===== src/rtl/cpu_mem_pkg.sv =====
`default_nettype none
// ============================================================================
// Package     : cpu_mem_pkg
// Description : Shared types and defaults for the MAR/MDR memory interface.
// Revision    : 1.0 - initial release
// ============================================================================
package cpu_mem_pkg;

  // Access state of the memory bus unit
  typedef enum logic [1:0] {
    ST_IDLE  = 2'd0,
    ST_READ  = 2'd1,
    ST_WRITE = 2'd2
  } mem_state_e;

  localparam int unsigned CPU_ADDR_W = 9;
  localparam int unsigned CPU_DATA_W = 32;

  // Bit value replicated across MDR when a read is abandoned
  localparam logic MDR_TIMEOUT_FILL = 1'b0;

endpackage : cpu_mem_pkg
`default_nettype wire


===== src/rtl/mem_timeout_ctr.sv =====
`default_nettype none
// ============================================================================
// Module      : mem_timeout_ctr
// Description : Cycle counter for an outstanding RAM request. Clears at issue,
//               counts while enabled, flags expiry on the TIMEOUT-th cycle.
// Revision    : 1.0 - initial release
// ============================================================================
module mem_timeout_ctr #(
  parameter int TIMEOUT = 16
) (
  input  logic clk,
  input  logic rst_n,
  input  logic clear,
  input  logic enable,
  output logic expired
);

  localparam int CW = (TIMEOUT > 2) ? $clog2(TIMEOUT) : 1;

  logic [CW-1:0] cnt_q;
  logic [CW-1:0] cnt_d;

  // Count value k-1 is held during the k-th request cycle, so expiry is seen
  // in cycle TIMEOUT and the request drops on the edge that ends it.
  assign expired = enable & (cnt_q == CW'(TIMEOUT - 1));

  // Next count: clear wins over counting; saturate once expired
  always_comb begin
    cnt_d = cnt_q;
    if (clear) begin
      cnt_d = '0;
    end else if (enable && !expired) begin
      cnt_d = cnt_q + CW'(1);
    end
  end

  // Counter register
  always_ff @(posedge clk or negedge rst_n) begin
    if (!rst_n) begin
      cnt_q <= '0;
    end else begin
      cnt_q <= cnt_d;
    end
  end

endmodule : mem_timeout_ctr
`default_nettype wire


===== src/rtl/mem_bus_unit.sv =====
`default_nettype none
// ============================================================================
// Module      : mem_bus_unit
// Description : MAR/MDR memory interface with req/ack RAM handshake, request
//               timeout with sticky error, and a one-deep pending read that
//               lets a write and a read start in the same cycle.
// Revision    : 1.0 - initial release
// ============================================================================
module mem_bus_unit
  import cpu_mem_pkg::*;
#(
  parameter int ADDR_W  = CPU_ADDR_W,
  parameter int DATA_W  = CPU_DATA_W,
  parameter int TIMEOUT = 16
) (
  input  logic              Clock,
  input  logic              Reset,
  input  logic [DATA_W-1:0] BusMuxOut,
  input  logic              MAR_enable,
  input  logic              MDR_enable,
  input  logic              MDR_read,
  input  logic              RAM_write,
  output logic [DATA_W-1:0] MDR_data,
  output logic              Mem_busy,
  output logic              Mem_err,
  output logic              Prot_err,
  output logic              mem_req,
  output logic              mem_we,
  output logic [ADDR_W-1:0] mem_addr,
  output logic [DATA_W-1:0] mem_wdata,
  input  logic [DATA_W-1:0] mem_rdata,
  input  logic              mem_ack
);

  mem_state_e        state_q,     state_d;
  logic              pending_q,   pending_d;
  logic              ram_wr_q,    ram_wr_d;
  logic [ADDR_W-1:0] mar_q,       mar_d;
  logic [DATA_W-1:0] mdr_q,       mdr_d;
  logic              mem_err_q,   mem_err_d;
  logic              prot_err_q,  prot_err_d;
  logic              mem_req_q,   mem_req_d;
  logic              mem_we_q,    mem_we_d;
  logic [ADDR_W-1:0] mem_addr_q,  mem_addr_d;
  logic [DATA_W-1:0] mem_wdata_q, mem_wdata_d;

  logic wr_rise;
  logic rd_start;
  logic issue;
  logic expired;

  assign wr_rise  = RAM_write & ~ram_wr_q;
  assign rd_start = MDR_enable & MDR_read;

  // Request timer: held clear while idle and re-cleared on every issue
  mem_timeout_ctr #(
    .TIMEOUT (TIMEOUT)
  ) u_timeout (
    .clk     (Clock),
    .rst_n   (Reset),
    .clear   (issue | ~mem_req_q),
    .enable  (mem_req_q),
    .expired (expired)
  );

  // Next-state logic: bus loads, access issue, completion and timeout
  always_comb begin
    state_d     = state_q;
    pending_d   = pending_q;
    ram_wr_d    = RAM_write;
    mar_d       = mar_q;
    mdr_d       = mdr_q;
    mem_err_d   = mem_err_q;
    prot_err_d  = 1'b0;
    mem_req_d   = mem_req_q;
    mem_we_d    = mem_we_q;
    mem_addr_d  = mem_addr_q;
    mem_wdata_d = mem_wdata_q;
    issue       = 1'b0;

    case (state_q)
      ST_IDLE: begin
        if (MAR_enable) begin
          mar_d = BusMuxOut[ADDR_W-1:0];
        end
        if (MDR_enable && !MDR_read) begin
          mdr_d = BusMuxOut;
        end
        // Issue captures the current registers, not this cycle's loads
        if (wr_rise) begin
          state_d     = ST_WRITE;
          pending_d   = rd_start;
          mem_req_d   = 1'b1;
          mem_we_d    = 1'b1;
          mem_addr_d  = mar_q;
          mem_wdata_d = mdr_q;
          issue       = 1'b1;
        end else if (rd_start) begin
          state_d    = ST_READ;
          mem_req_d  = 1'b1;
          mem_we_d   = 1'b0;
          mem_addr_d = mar_q;
          issue      = 1'b1;
        end
      end

      ST_READ, ST_WRITE: begin
        prot_err_d = MAR_enable | MDR_enable | wr_rise;
        if (mem_req_q && (mem_ack || expired)) begin
          // An ack on the expiry edge still counts as success
          if (state_q == ST_READ) begin
            mdr_d = mem_ack ? mem_rdata : {DATA_W{MDR_TIMEOUT_FILL}};
          end
          if (!mem_ack) begin
            mem_err_d = 1'b1;
          end
          if (pending_q) begin
            // MAR cannot change while busy, so it still holds the read address
            state_d    = ST_READ;
            pending_d  = 1'b0;
            mem_req_d  = 1'b1;
            mem_we_d   = 1'b0;
            mem_addr_d = mar_q;
            issue      = 1'b1;
          end else begin
            state_d   = ST_IDLE;
            mem_req_d = 1'b0;
            mem_we_d  = 1'b0;
          end
        end
      end

      default: begin
        state_d   = ST_IDLE;
        pending_d = 1'b0;
        mem_req_d = 1'b0;
        mem_we_d  = 1'b0;
      end
    endcase
  end

  // State and output registers
  always_ff @(posedge Clock or negedge Reset) begin
    if (!Reset) begin
      state_q     <= ST_IDLE;
      pending_q   <= 1'b0;
      ram_wr_q    <= 1'b0;
      mar_q       <= '0;
      mdr_q       <= '0;
      mem_err_q   <= 1'b0;
      prot_err_q  <= 1'b0;
      mem_req_q   <= 1'b0;
      mem_we_q    <= 1'b0;
      mem_addr_q  <= '0;
      mem_wdata_q <= '0;
    end else begin
      state_q     <= state_d;
      pending_q   <= pending_d;
      ram_wr_q    <= ram_wr_d;
      mar_q       <= mar_d;
      mdr_q       <= mdr_d;
      mem_err_q   <= mem_err_d;
      prot_err_q  <= prot_err_d;
      mem_req_q   <= mem_req_d;
      mem_we_q    <= mem_we_d;
      mem_addr_q  <= mem_addr_d;
      mem_wdata_q <= mem_wdata_d;
    end
  end

  assign MDR_data  = mdr_q;
  assign Mem_busy  = (state_q != ST_IDLE) | pending_q;
  assign Mem_err   = mem_err_q;
  assign Prot_err  = prot_err_q;
  assign mem_req   = mem_req_q;
  assign mem_we    = mem_we_q;
  assign mem_addr  = mem_addr_q;
  assign mem_wdata = mem_wdata_q;

endmodule : mem_bus_unit
`default_nettype wire

===== config.mk =====
export PLATFORM = ihp-sg13g2
export DESIGN_NAME = mem_bus_unit
export DESIGN_NICKNAME = d
export VERILOG_FILES = /design/src/rtl/cpu_mem_pkg.sv /design/src/rtl/mem_timeout_ctr.sv /design/src/rtl/mem_bus_unit.sv
export SDC_FILE = /design/constraint.sdc
export NUM_CORES = 1
export LEC_CHECK = 0
export BUFFER_PORTS_ARGS = -buffer_cell sg13g2_buf_4
export CAP_MARGIN = 20
export CORE_MARGIN = 20
export CORE_UTILIZATION = 40
export CTS_BUF_LIST = sg13g2_buf_2
export CTS_CLUSTER_DIAMETER = 100
export DETAILED_ROUTE_END_ITERATION = 16
export HOLD_SLACK_MARGIN = 0.1
export PLACE_DENSITY_LB_ADDON = 0.2
export SYNTH_ARGS = -nofsm -noshare
export SYNTH_HDL_FRONTEND = slang
export SYNTH_SLANG_ARGS = --single-unit

===== constraint.sdc =====
create_clock -name Clock -period 1.3 [get_ports Clock]
set_input_delay 0.26 -clock Clock [delete_from_list [all_inputs] [get_ports Clock]]
set_output_delay 0.26 -clock Clock [all_outputs]
set_load 0.1 [all_outputs]

==> results of run 1 <==
-- worst reg2reg max path, delay by kind of cell, from the launching register on --
kind,cells,stage delay [ps]
multiplexers,1,160
AND/OR/NAND/NOR,2,270
buffers and inverters,2,280
AO/OA/AOI/OAI,1,150
flip-flops,1,230
-- worst min path at each step --
stage / end
finish: MDR_data[23]$_DFFE_PN0P_
global route: MDR_data[10]$_DFFE_PN0P_
CTS: mar_q[7]$_DFFE_PN0P_
detailed placement: mar_q[4]$_DFFE_PN0P_
global placement: mar_q[1]$_DFFE_PN0P_
floorplan: mar_q[0]$_DFFE_PN0P_
-- layout make-up --
class	count	area [µm²]	share of cell area
sequential	93	4560	0.431
timing repair buffer	225	2930	0.277
multi-input combinational	211	2600	0.246
clock buffer	29	263	0.0249
inverter	38	207	0.0196
clock inverter	3	16.3	0.00154
-- kinds of logic (layout without fill, tap and decap cells) --
kind of cell           after synthesis  count (layout)  share of synthesized area
AO/OA/AOI/OAI                       60              60                     0.0738
buffers and inverters               60             295                     0.0641
flip-flops                          93              93                      0.596
multiplexers                        74              74                      0.176
AND/OR/NAND/NOR                     77              77                     0.0907
-- cell usage in the layout, fill, tap and decap left out, types with 3 or more instances in the layout --
cell type and instances:
a21oi_1 6, a22oi_1 3, and2_1 3, buf_1 46
buf_2 37, buf_4 157, dfrbpq_1 90, dfrbpq_2 3
dlygate4sd3_1 12, inv_1 41, mux2_1 74, nand2_1 16
nand2_2 3, nand2b_1 3, nand3_1 35, nor2_1 3
nor2b_1 3, nor3_1 4, o21ai_1 48
-- state kept, by name (all words and copies together), names as in the netlist --
name,count
state_q,1
mem_wdata,32
mem_req,1
Prot_err,1
MDR_data,32
mem_addr,9
mar_q,9
u_timeout.cnt_q,4
ram_wr_q,1
mem_we,1
Mem_err,1
pending_q,1
-- synth_stat cells (2+ instances only) --
cell type   n  area (µm²)
dfrbpq_1   93        4560
mux2_1     74        1340
o21ai_1    48         435
inv_1      38         207
nand3_1    35         318
nand2_1    17         123
buf_1      12        87.1
a21oi_1     6        54.4
buf_8       4        94.3
nor3_1      4        36.3
a22oi_1     3        32.5
and2_1      3        27.2
buf_2       3        27.2
nand2b_1    3        27.2
nor2_1      3        21.8
nor2b_1     3        27.2
a221oi_1    2        29.0
buf_4       2        29.0
nand2_2     2        21.8
nand2b_2    2        29.0
-- where the power goes --
part	switching (mW)	internal [mW]
clock	0.613	0.437
sequential	0.596	5.70
combinational	5.20	2.45
total	6.41	8.58
-- per-layer routing --
metal	track usage	vias up
Metal5	0	-
Metal4	0	3
Metal3	0.108	65
Metal2	0.192	1494
Metal1	-	1772
-- repair_timing --
item / in CTS / in global routing
resized for setup: 2 / 8
pin swaps: 1 / 2
hold endpoints to repair: 4 / 8
hold buffers: 3 / 9
endpoints found under the setup margin: 12 / 35
setup buffers: 1 / 9
==> summary.md, run 1 <==
| Metric | Value |
|---|---|
| Metal2 Wirelength | 9700 µm |
| Crit path buffers/inverters | 2 |
| Uppermost layer routed | Metal5 |
| Failing checks | fanout limit |
| FF-to-FF setup slack | 80 ps |
| Nets | 657 |
| Hold/Removal Path Class | primary input to register |
| Setup TNS | 0 ps |
| Io pins | 149 |
| Share of cells above drive strength 1 | 0.342 |
| Reg-to-Reg Start | u_timeout.cnt_q[0]$_DFFE_PN0P_ |
| # fillers | 930 |
| Cell family with most CP delay | buffers and inverters |
| Syn Nets | 435 |
| CTS Root Cell | buf_2 |
| Port bufs | 148 |
| Critical path's slowest cell | dfrbpq_2 |
| Initial antenna violation count | 0 |
| Pwr/cell area | 1420 nW/µm² |
| Critical path data required time | 1520 ps |
| Worst VDD drop | 0.0318 V |
| Worst-case clock buffer depth | 2 |
| Design Power | 15.0 mW |
| Die footprint | 31,800 µm² |
| Total track usage | 0.0725 |
| Pins over their fanout limit | 1 |
| Clk Latency, worst-skew pair | 330 ps |
| Crit. path cell count | 6 |
| Synth Register Bits | 93 |
| Critical path destination | MDR_data[13]$_DFFE_PN0P_ |
| Hold_ws | 193 ps |
| DIE HEIGHT | 178 µm |
| Dpl cells | 545 |
| DRC | 0 |
| CTS buffer count | 17 |
| Well Taps | 0 |
| Static Leak | 566 nW |
| HP Start | mem_rdata[23] |
| Post-route ant nets | 0 |
| Overall routed net length | 17,000 µm |
| Reg2Reg Depth | 6 |
| Setup Crit Path Kind | register to register |
| Initial core utilization | 0.420 |
| Clock sink count | 93 |
| Final WS setup | 79.9 ps |
| Synth-to-layout area growth | 38.4% |
| DP HPWL | 13,900 µm |
| Outcome | complete, but fails checks |
| Htree depth | 4 |
| Core Region | 18,200 µm² |
| Maximum clock rate | 820 MHz |
| Mean Syn Cell Area | 21.0 µm² |
| Worst path most repeated cell | buf_4 |
| Worst-path fanout max | 8 |
| Netlist cell types | 27 |
| Crit path launch type | register |
| WL per Instance | 28.3 µm |
| Post-DR vias/cell | 5.57 |
| Cell count after synthesis | 364 |
| Slew Viols, Final | 0 |
| Die width | 178 µm |
| Metal3 routed WL | 6930 µm |
| Dpl ws | -12.3 ps |
| GRT Residual Overflow | 0 |
| RSZ-0062 raised after global routing | yes |
| Synth Flop Type | dfrbpq_1 |
| FP Rows | 35 |
| Share of the yosys chip area belonging to registers | 0.596 |
| Pin count of the biggest net entering global routing | 17 |
| First-pass GRT wire length | 25,200 µm |
| 1st-iter DRT viols | 100 |
| Critical path launch point | u_timeout.cnt_q[0]$_DFFE_PN0P_ |
| Util after Layout | 0.580 |
| Clock slew at reported path FFs | 80 ps |
| Metal4 wire length | 317 µm |
| FF-to-FF End | MDR_data[13]$_DFFE_PN0P_ |
| Yosys warnings | 1 |
| Netlist Area Pre-Place | 7650 µm² |
| Final non-filler cell area | 10,600 µm² |
| Final hold vios | 0 |
| Layout Skew | 12.3 ps |
| Vias | 3,334 |
| Placed cell area | 9990 µm² |
| Vias in the first global route | 3,458 |
| Crit path DAT | 1440 ps |
| Gpl congestion | 0.521 |
| Hold Path Cell Cnt | 4 |
| Final setup viols | 0 |
| Max-cap violations | 0 |
| N_diodes | 0 |
| Post-route insts no fill | 599 |
| CTS tree | built |
| Largest stage delay on the critical path | 230 ps |
| Max transition margin | 0.907 |
| CP Cell Sequence | and4_1, nand2_1, o21ai_1, buf_4, buf_4, mux2_1 |
| TritonRoute pass-1 iters | 4 |
| Final Cycle Share | 0.939 |
| Worst-margin pin slew | 234 ps |
| Period minus WS final | 1220 ps |
| Crit. End Element | register |
No activity file was read; power rests on OpenSTA's default activity.
==> run 2, diff against run 1 <==
--- a/config.mk
+++ b/config.mk
@@ -5,6 +5,7 @@
 export SDC_FILE = /design/constraint.sdc
 export NUM_CORES = 1
 export LEC_CHECK = 0
+export ABC_AREA = 1
 export BUFFER_PORTS_ARGS = -buffer_cell sg13g2_buf_4
 export CAP_MARGIN = 20
 export CORE_MARGIN = 20
==> summary.md, run 2 <==
| Metric | Value |
|---|---|
| Area leader, netlist | dfrbpq_1 |
| FF-to-FF setup slack | 80 ps (about the same) |
| Worst-case clock buffer depth | 2 (unchanged) |
| Final setup viols | 0 (unchanged) |
| Overall routed net length | 18,100 µm (+6.9%) |
| Worst-margin pin slew | 240 ps (+5.91 ps) |
| Pin count of the biggest net entering global routing | 17 (unchanged) |
| Post-route insts no fill | 683 (+14%) |
| Max-cap violations | 0 (unchanged) |
| Nets | 741 (+13%) |
| Cell count after synthesis | 451 (+24%) |
| WL per Instance | 26.6 µm (-6.2%) |
| Gpl congestion | 0.579 (+11%) |
| Initial antenna violation count | 0 (unchanged) |
| Hold Path Cell Cnt | 3 (-1) |
| Post-synth top cells | nand2_1 (109), dfrbpq_1 (93), a21oi_1 (67), nand3_1 (45), inv_1 (42) |
| Final Cycle Share | 0.947 (+0.00894) |
| Netlist cell types | 18 (-33%) |
| CTS buffer count | 17 (unchanged) |
| Die width | 179 µm (+0.46%) |
| GRT Residual Overflow | 0 (unchanged) |
| HP Start | BusMuxOut[7] |
| Pwr/cell area | 1430 nW/µm² (+0.91%) |
| Outcome | complete, but fails checks |
| # fillers | 1,017 (+9.4%) |
| Area contributors post-synth | dfrbpq_1 (59%), nand2_1 (10%), a21oi_1 (7.9%), mux2_1 (7.5%), nand3_1 (5.3%) |
| Setup Crit Path Kind | primary input to register |
| Well Taps | 0 (unchanged) |
| Hold/Removal Path Class | primary input to register |
| Yosys warnings | 1 (unchanged) |
| Slew Viols, Final | 0 (unchanged) |
| FP Rows | 36 (+2.9%) |
| Vias in the first global route | 3,972 (+15%) |
| Netlist Area Pre-Place | 7740 µm² (+1.2%) |
| Reg area | 4560 µm² (about the same) |
| Post-route ant nets | 0 (unchanged) |
| Cell with the most instances after synthesis | nand2_1 |
| Io pins | 149 (unchanged) |
| CTS tree | built |
| Vias | 3,738 (+12%) |
| Crit path DAT | 1460 ps (+20 ps) |
| Worst-path fanout max | 8 (unchanged) |
| Synth Register Bits | 93 (unchanged) |
| FF-to-FF End | MDR_data[20]$_DFFE_PN0P_ |
| Crit. End Element | register |
| Dpl cells | 634 (+16%) |
| Reg2Reg Depth | 10 (+4) |
| Core Region | 18,900 µm² (+3.6%) |
| Area of the multi-input gates | 2720 µm² (+4.3%) |
| Total track usage | 0.0771 (+0.00462) |
| Static Leak | 591 nW (+4.5%) |
| Synth Flop Type | dfrbpq_1 |
| Maximum clock rate | 812 MHz (-0.94%) |
| Syn Nets | 522 (+20%) |
| TritonRoute pass-1 iters | 4 (unchanged) |
| Mean Syn Cell Area | 17.2 µm² (-18%) |
| Final hold vios | 0 (unchanged) |
| Pins over their fanout limit | 1 (unchanged) |
| DIE HEIGHT | 179 µm (+0.46%) |
| Most frequent cells in the layout | buf_4 (151), nand2_1 (108), dfrbpq_1 (91) |
| 1st-iter DRT viols | 147 (+47%) |
| Critical path data required time | 1530 ps (about the same) |
| CTS Root Cell | buf_2 |
| Port bufs | 148 (unchanged) |
| Yosys top cell area share | 0.589 (-0.00700) |
| Share of the yosys chip area belonging to registers | 0.589 (-0.00700) |
| Crit path launch type | primary input |
| Clock slew at reported path FFs | 70 ps (about the same) |
| Share of cells above drive strength 1 | 0.313 (-0.0289) |
| DP HPWL | 14,700 µm (+5.7%) |
| Hold endpoint | mar_q[7]$_DFFE_PN0P_ |
| DRC | 0 (unchanged) |
| Synth-to-layout area growth | 39.0% |
| First-pass GRT wire length | 27,200 µm (+8.0%) |
| N_diodes | 0 (unchanged) |
| Reg-to-Reg Start | u_timeout.cnt_q[0]$_DFFE_PN0P_ |
| Die footprint | 32,100 µm² (+0.92%) |
| Clk Latency, worst-skew pair | 340 ps (about the same) |
| Clock sink count | 93 (unchanged) |
| Max transition margin | 0.904 (-0.00235) |
| Htree depth | 4 (unchanged) |
| Failing checks | fanout limit |
| Initial core utilization | 0.410 (-0.00967) |
| Post-DR vias/cell | 5.47 (-1.7%) |
| RSZ-0062 raised after global routing | yes |
| Layout Skew | 15.5 ps (+3.15 ps) |
| Period minus WS final | 1230 ps (+11.6 ps) |
| Worst VDD drop | 0.0277 V (-13%) |
| Design Power | 15.4 mW (+2.6%) |
| Most common cell after layout, fill and taps aside | buf_4 |
## run 2: worst max-delay path, stage by stage
cell and delay [ps]:
dlygate4sd3_1 350, buf_4 90, nand2b_1 110, nor2_1 140, buf_8 130, buf_1 170
mux2_1 200
## run 2: what timing repair did
item                       in CTS  in global routing
gates resized for setup         1                 11
pin swaps                       0                  1
hold endpoints to repair        1                 12
setup buffers                   0                  6
hold buffers                    1                 10
setup endpoints to repair       1                 31
## run 2: worst max path at each step
| stage | cells after the start | endpoint | from |
|---|---|---|---|
| global route | 10 | MDR_data[28]$_DFFE_PN0P_ | u_timeout.cnt_q[0]$_DFFE_PN0P_ |
| detailed placement | 10 | MDR_data[8]$_DFFE_PN0P_ | u_timeout.cnt_q[0]$_DFFE_PN0P_ |
| CTS | 4 | Mem_busy | state_q[0]$_DFFE_PN0P_ |
| global placement | 6 | mem_wdata[22]$_DFFE_PN0P_ | RAM_write |
| finish | 7 | mem_wdata[16]$_DFFE_PN0P_ | RAM_write |
| floorplan | 6 | mem_wdata[0]$_DFFE_PN0P_ | mem_we$_DFFE_PN0P_ |
## run 2: cell type report
cell class	instances	share of cell area
timing repair buffer	228	0.276
sequential	93	0.424
clock inverter	3	0.00152
inverter	42	0.0213
multi-input combinational	288	0.253
clock buffer	29	0.0245
## run 2: metrics by stage
step | TNS (ps) | setup WS [ps] | util | hold WS (ps) | instance area (µm²)
finish | 0 | 68.3 | 0.570 | 149 | 10800
global route | -333 | -38.2 | 0.570 | 112 | 10800
CTS | 0 | 16.8 | 0.556 | 103 | 10500
detailed placement | 0 | 65.1 | 0.540 | 275 | 10200
global placement | 0 | 116 | 0.540 | 272 | 10200
floorplan | 0 | 80.6 | - | 265 | 7740
## run 2: layer usage
metal / wire length (µm) / vias up / global-route usage
Metal2: 9240 / 1689 / 0.181
Metal1: - / 1999 / -
Metal4: 204 / 0 / 0
Metal3: 8690 / 50 / 0.132
Metal5: 0 / - / 0
## run 2: kinds of logic after synthesis
kind of cell | after synthesis | share of synthesized area
compound gates | 79 | 0.0926
xor+xnor | 1 | 0.00188
buf+inv | 70 | 0.0610
flops | 93 | 0.589
mux | 32 | 0.0750
simple gates | 176 | 0.181
## run 2: power breakdown
| part | total, mW | switching [mW] | internal (mW) |
|---|---|---|---|
| Combinational | 8.11 | 5.66 | 2.45 |
| Sequential | 6.21 | 0.566 | 5.64 |
| Clock | 1.05 | 0.616 | 0.437 |
==> run 3, diff against run 2 <==
==> constraint.sdc (replaced) <==
create_clock -name Clock -period 1.5 [get_ports Clock]
set_input_delay 0.3 -clock Clock [delete_from_list [all_inputs] [get_ports Clock]]
set_output_delay 0.3 -clock Clock [all_outputs]
set_load 0.1 [all_outputs]
==> summary.md, run 3 (synthesized netlist as in run 2, its figures left out) <==
| Metric | Value |
|---|---|
| Outcome | complete, but fails checks |
| Failing checks | fanout limit |
| Period minus WS final | 1340 ps |
| TritonRoute pass-1 iters | 4 (unchanged) |
| Combinational power share | 0.527 (about the same) |
| Io pins | 149 (unchanged) |
| Design Power | 13.0 mW (-16%) |
| Switching share of power | 0.451 (+0.00655) |
| CTS tree | built |
| DRC | 0 (unchanged) |
| Pwr/cell area | 1250 nW/µm² (-13%) |
| Die width | 179 µm (unchanged) |
| Vias in the first global route | 3,981 (+0.23%) |
| Setup TNS | 0 ps (unchanged) |
| First-pass GRT wire length | 27,400 µm (+0.64%) |
| Slew Viols, Final | 0 (unchanged) |
| Worst-margin pin slew | 244 ps (+3.91 ps) |
| Most common cell after layout, fill and taps aside | buf_4 |
| Share of cells above drive strength 1 | 0.277 (-0.0362) |
| Vias | 3,646 (-2.5%) |
| DIE HEIGHT | 179 µm (unchanged) |
| GRT Residual Overflow | 0 (unchanged) |
| Cell Int Power | 7.13 mW (-17%) |
| Htree depth | 4 (unchanged) |
| Port bufs | 148 (unchanged) |
| Core Region | 18,900 µm² (unchanged) |
| Flop pwr share | 0.416 (+0.012) |
| Worst-case clock buffer depth | 2 (unchanged) |
| Initial antenna violation count | 0 (unchanged) |
| Maximum clock rate | 745 MHz |
| Total track usage | 0.0777 (+0.000593) |
| Max transition margin | 0.903 (-0.00156) |
| Final setup viols | 0 (unchanged) |
| RSZ-0062 raised after global routing | no |
| Pins over their fanout limit | 1 (unchanged) |
| Initial core utilization | 0.410 (unchanged) |
| Max-cap violations | 0 (unchanged) |
| Clock slew at reported path FFs | 70 ps (about the same) |
| Post-DR vias/cell | 5.49 (+0.33%) |
| Crit path launch type | primary input |
| Clock network fraction of design power | 0.057 (-0.011) |
| Clock sink count | 93 (unchanged) |
| Critical path data required time | 1730 ps (+200 ps) |
| Final Cycle Share | 0.895 |
| FP Rows | 36 (unchanged) |
| Hold/Removal Path Class | primary input to async pin |
| DP HPWL | 15,000 µm (+2.1%) |
| Crit path DAT | 1580 ps (+120 ps) |
| # fillers | 1,030 (+1.3%) |
| Synth-to-layout area growth | 34.5% |
| Final hold vios | 0 (unchanged) |
| Most frequent cells in the layout | buf_4 (151), nand2_1 (108), dfrbpq_1 (93) |
| Nets | 734 (-0.94%) |
| 1st-iter DRT viols | 157 (+6.8%) |
| N_diodes | 0 (unchanged) |
| Post-cts repair resize count | 0 (-1) |
| NetSw | 5.86 mW (-14%) |
| Util after Layout | 0.551 (-0.0182) |
| Post-route ant nets | 0 (unchanged) |
| Gpl congestion | 0.575 (-0.60%) |
| Worst VDD drop | 0.0205 V (-26%) |
| Worst-path fanout max | 8 (unchanged) |
| Well Taps | 0 (unchanged) |
| Setup Crit Path Kind | primary input to register |
| Overall routed net length | 18,200 µm (+0.20%) |
| WL per Instance | 27.4 µm (+3.1%) |
| CTS Root Cell | buf_2 |
| Crit. End Element | register |
| Pin count of the biggest net entering global routing | 17 (unchanged) |
| Clk Latency, worst-skew pair | 350 ps (about the same) |
| CTS buffer count | 17 (unchanged) |
| Static Leak | 606 nW (+2.5%) |
| Layout Skew | 13.2 ps (-2.32 ps) |
| Die footprint | 32,100 µm² (unchanged) |
## run 3: final timing paths
path	start	end	slack, ps	depth (start not counted)
worst min register to register	mar_q[8]$_DFFE_PN0P_	mem_addr[8]$_DFFE_PN0P_	290	2
min in group Clock	BusMuxOut[1]	mar_q[1]$_DFFE_PN0P_	160	3
worst min-delay path	Reset	MDR_data[9]$_DFFE_PN0P_	160	1
worst max-delay path	RAM_write	mem_wdata[12]$_DFFE_PN0P_	160	7
max in group asynchronous	Reset	mem_wdata[20]$_DFFE_PN0P_	740	4
worst max register to register	mem_we$_DFFE_PN0P_	mem_addr[6]$_DFFE_PN0P_	190	8
## run 3: area by class of cell
cell class	count	area [µm²]	area share
inverters	42	229	0.0220
clock buffers	17	154	0.0148
repair buffers	221	2740	0.263
clock inverters	3	16.3	0.00157
multi-input cells	288	2710	0.261
flip-flops and latches	93	4560	0.438
## run 3: what timing repair did
item | in CTS | in global routing
endpoints found under the hold margin | 1 | 0
hold buffers | 1 | 0
setup endpoints to repair | 0 | 0
setup buffers | 0 | 0
## run 3: worst max-delay path, cell delays in order
cell,delay (ps)
dlygate4sd3_1,350
buf_4,90
nand2b_1,120
nor2_1,150
buf_2,190
buf_2,190
mux2_1,190
## run 3: routing by layer
layer,vias to the layer above,GRT usage,wire [µm]
Metal5,-,0,2
Metal4,2,0,280
Metal1,1968,-,-
Metal3,35,0.136,8900
Metal2,1641,0.179,8990
## run 3: power by group through the flow
stage	Clock [mW]	Combinational, mW	Sequential (mW)
3_3_place_gp	0	6.82	5.46
4_1_cts	0.766	6.92	5.42
3_5_place_dp	0	6.90	5.48
5_1_grt	0.851	7.29	5.50
2_1_floorplan	0	1.87	8.42
6_report	0.742	6.85	5.40
## run 3: stage by stage
stage               hold WS (ps)  setup slack (ps)  cells  instance area (µm²)
finish                       155               158    664                10400
floorplan                    265               111    451                 7740
CTS                          137               159    664                10400
detailed placement           275               159    643                10200
global placement             278               189    642                10200
global route                 114              10.0    664                10400
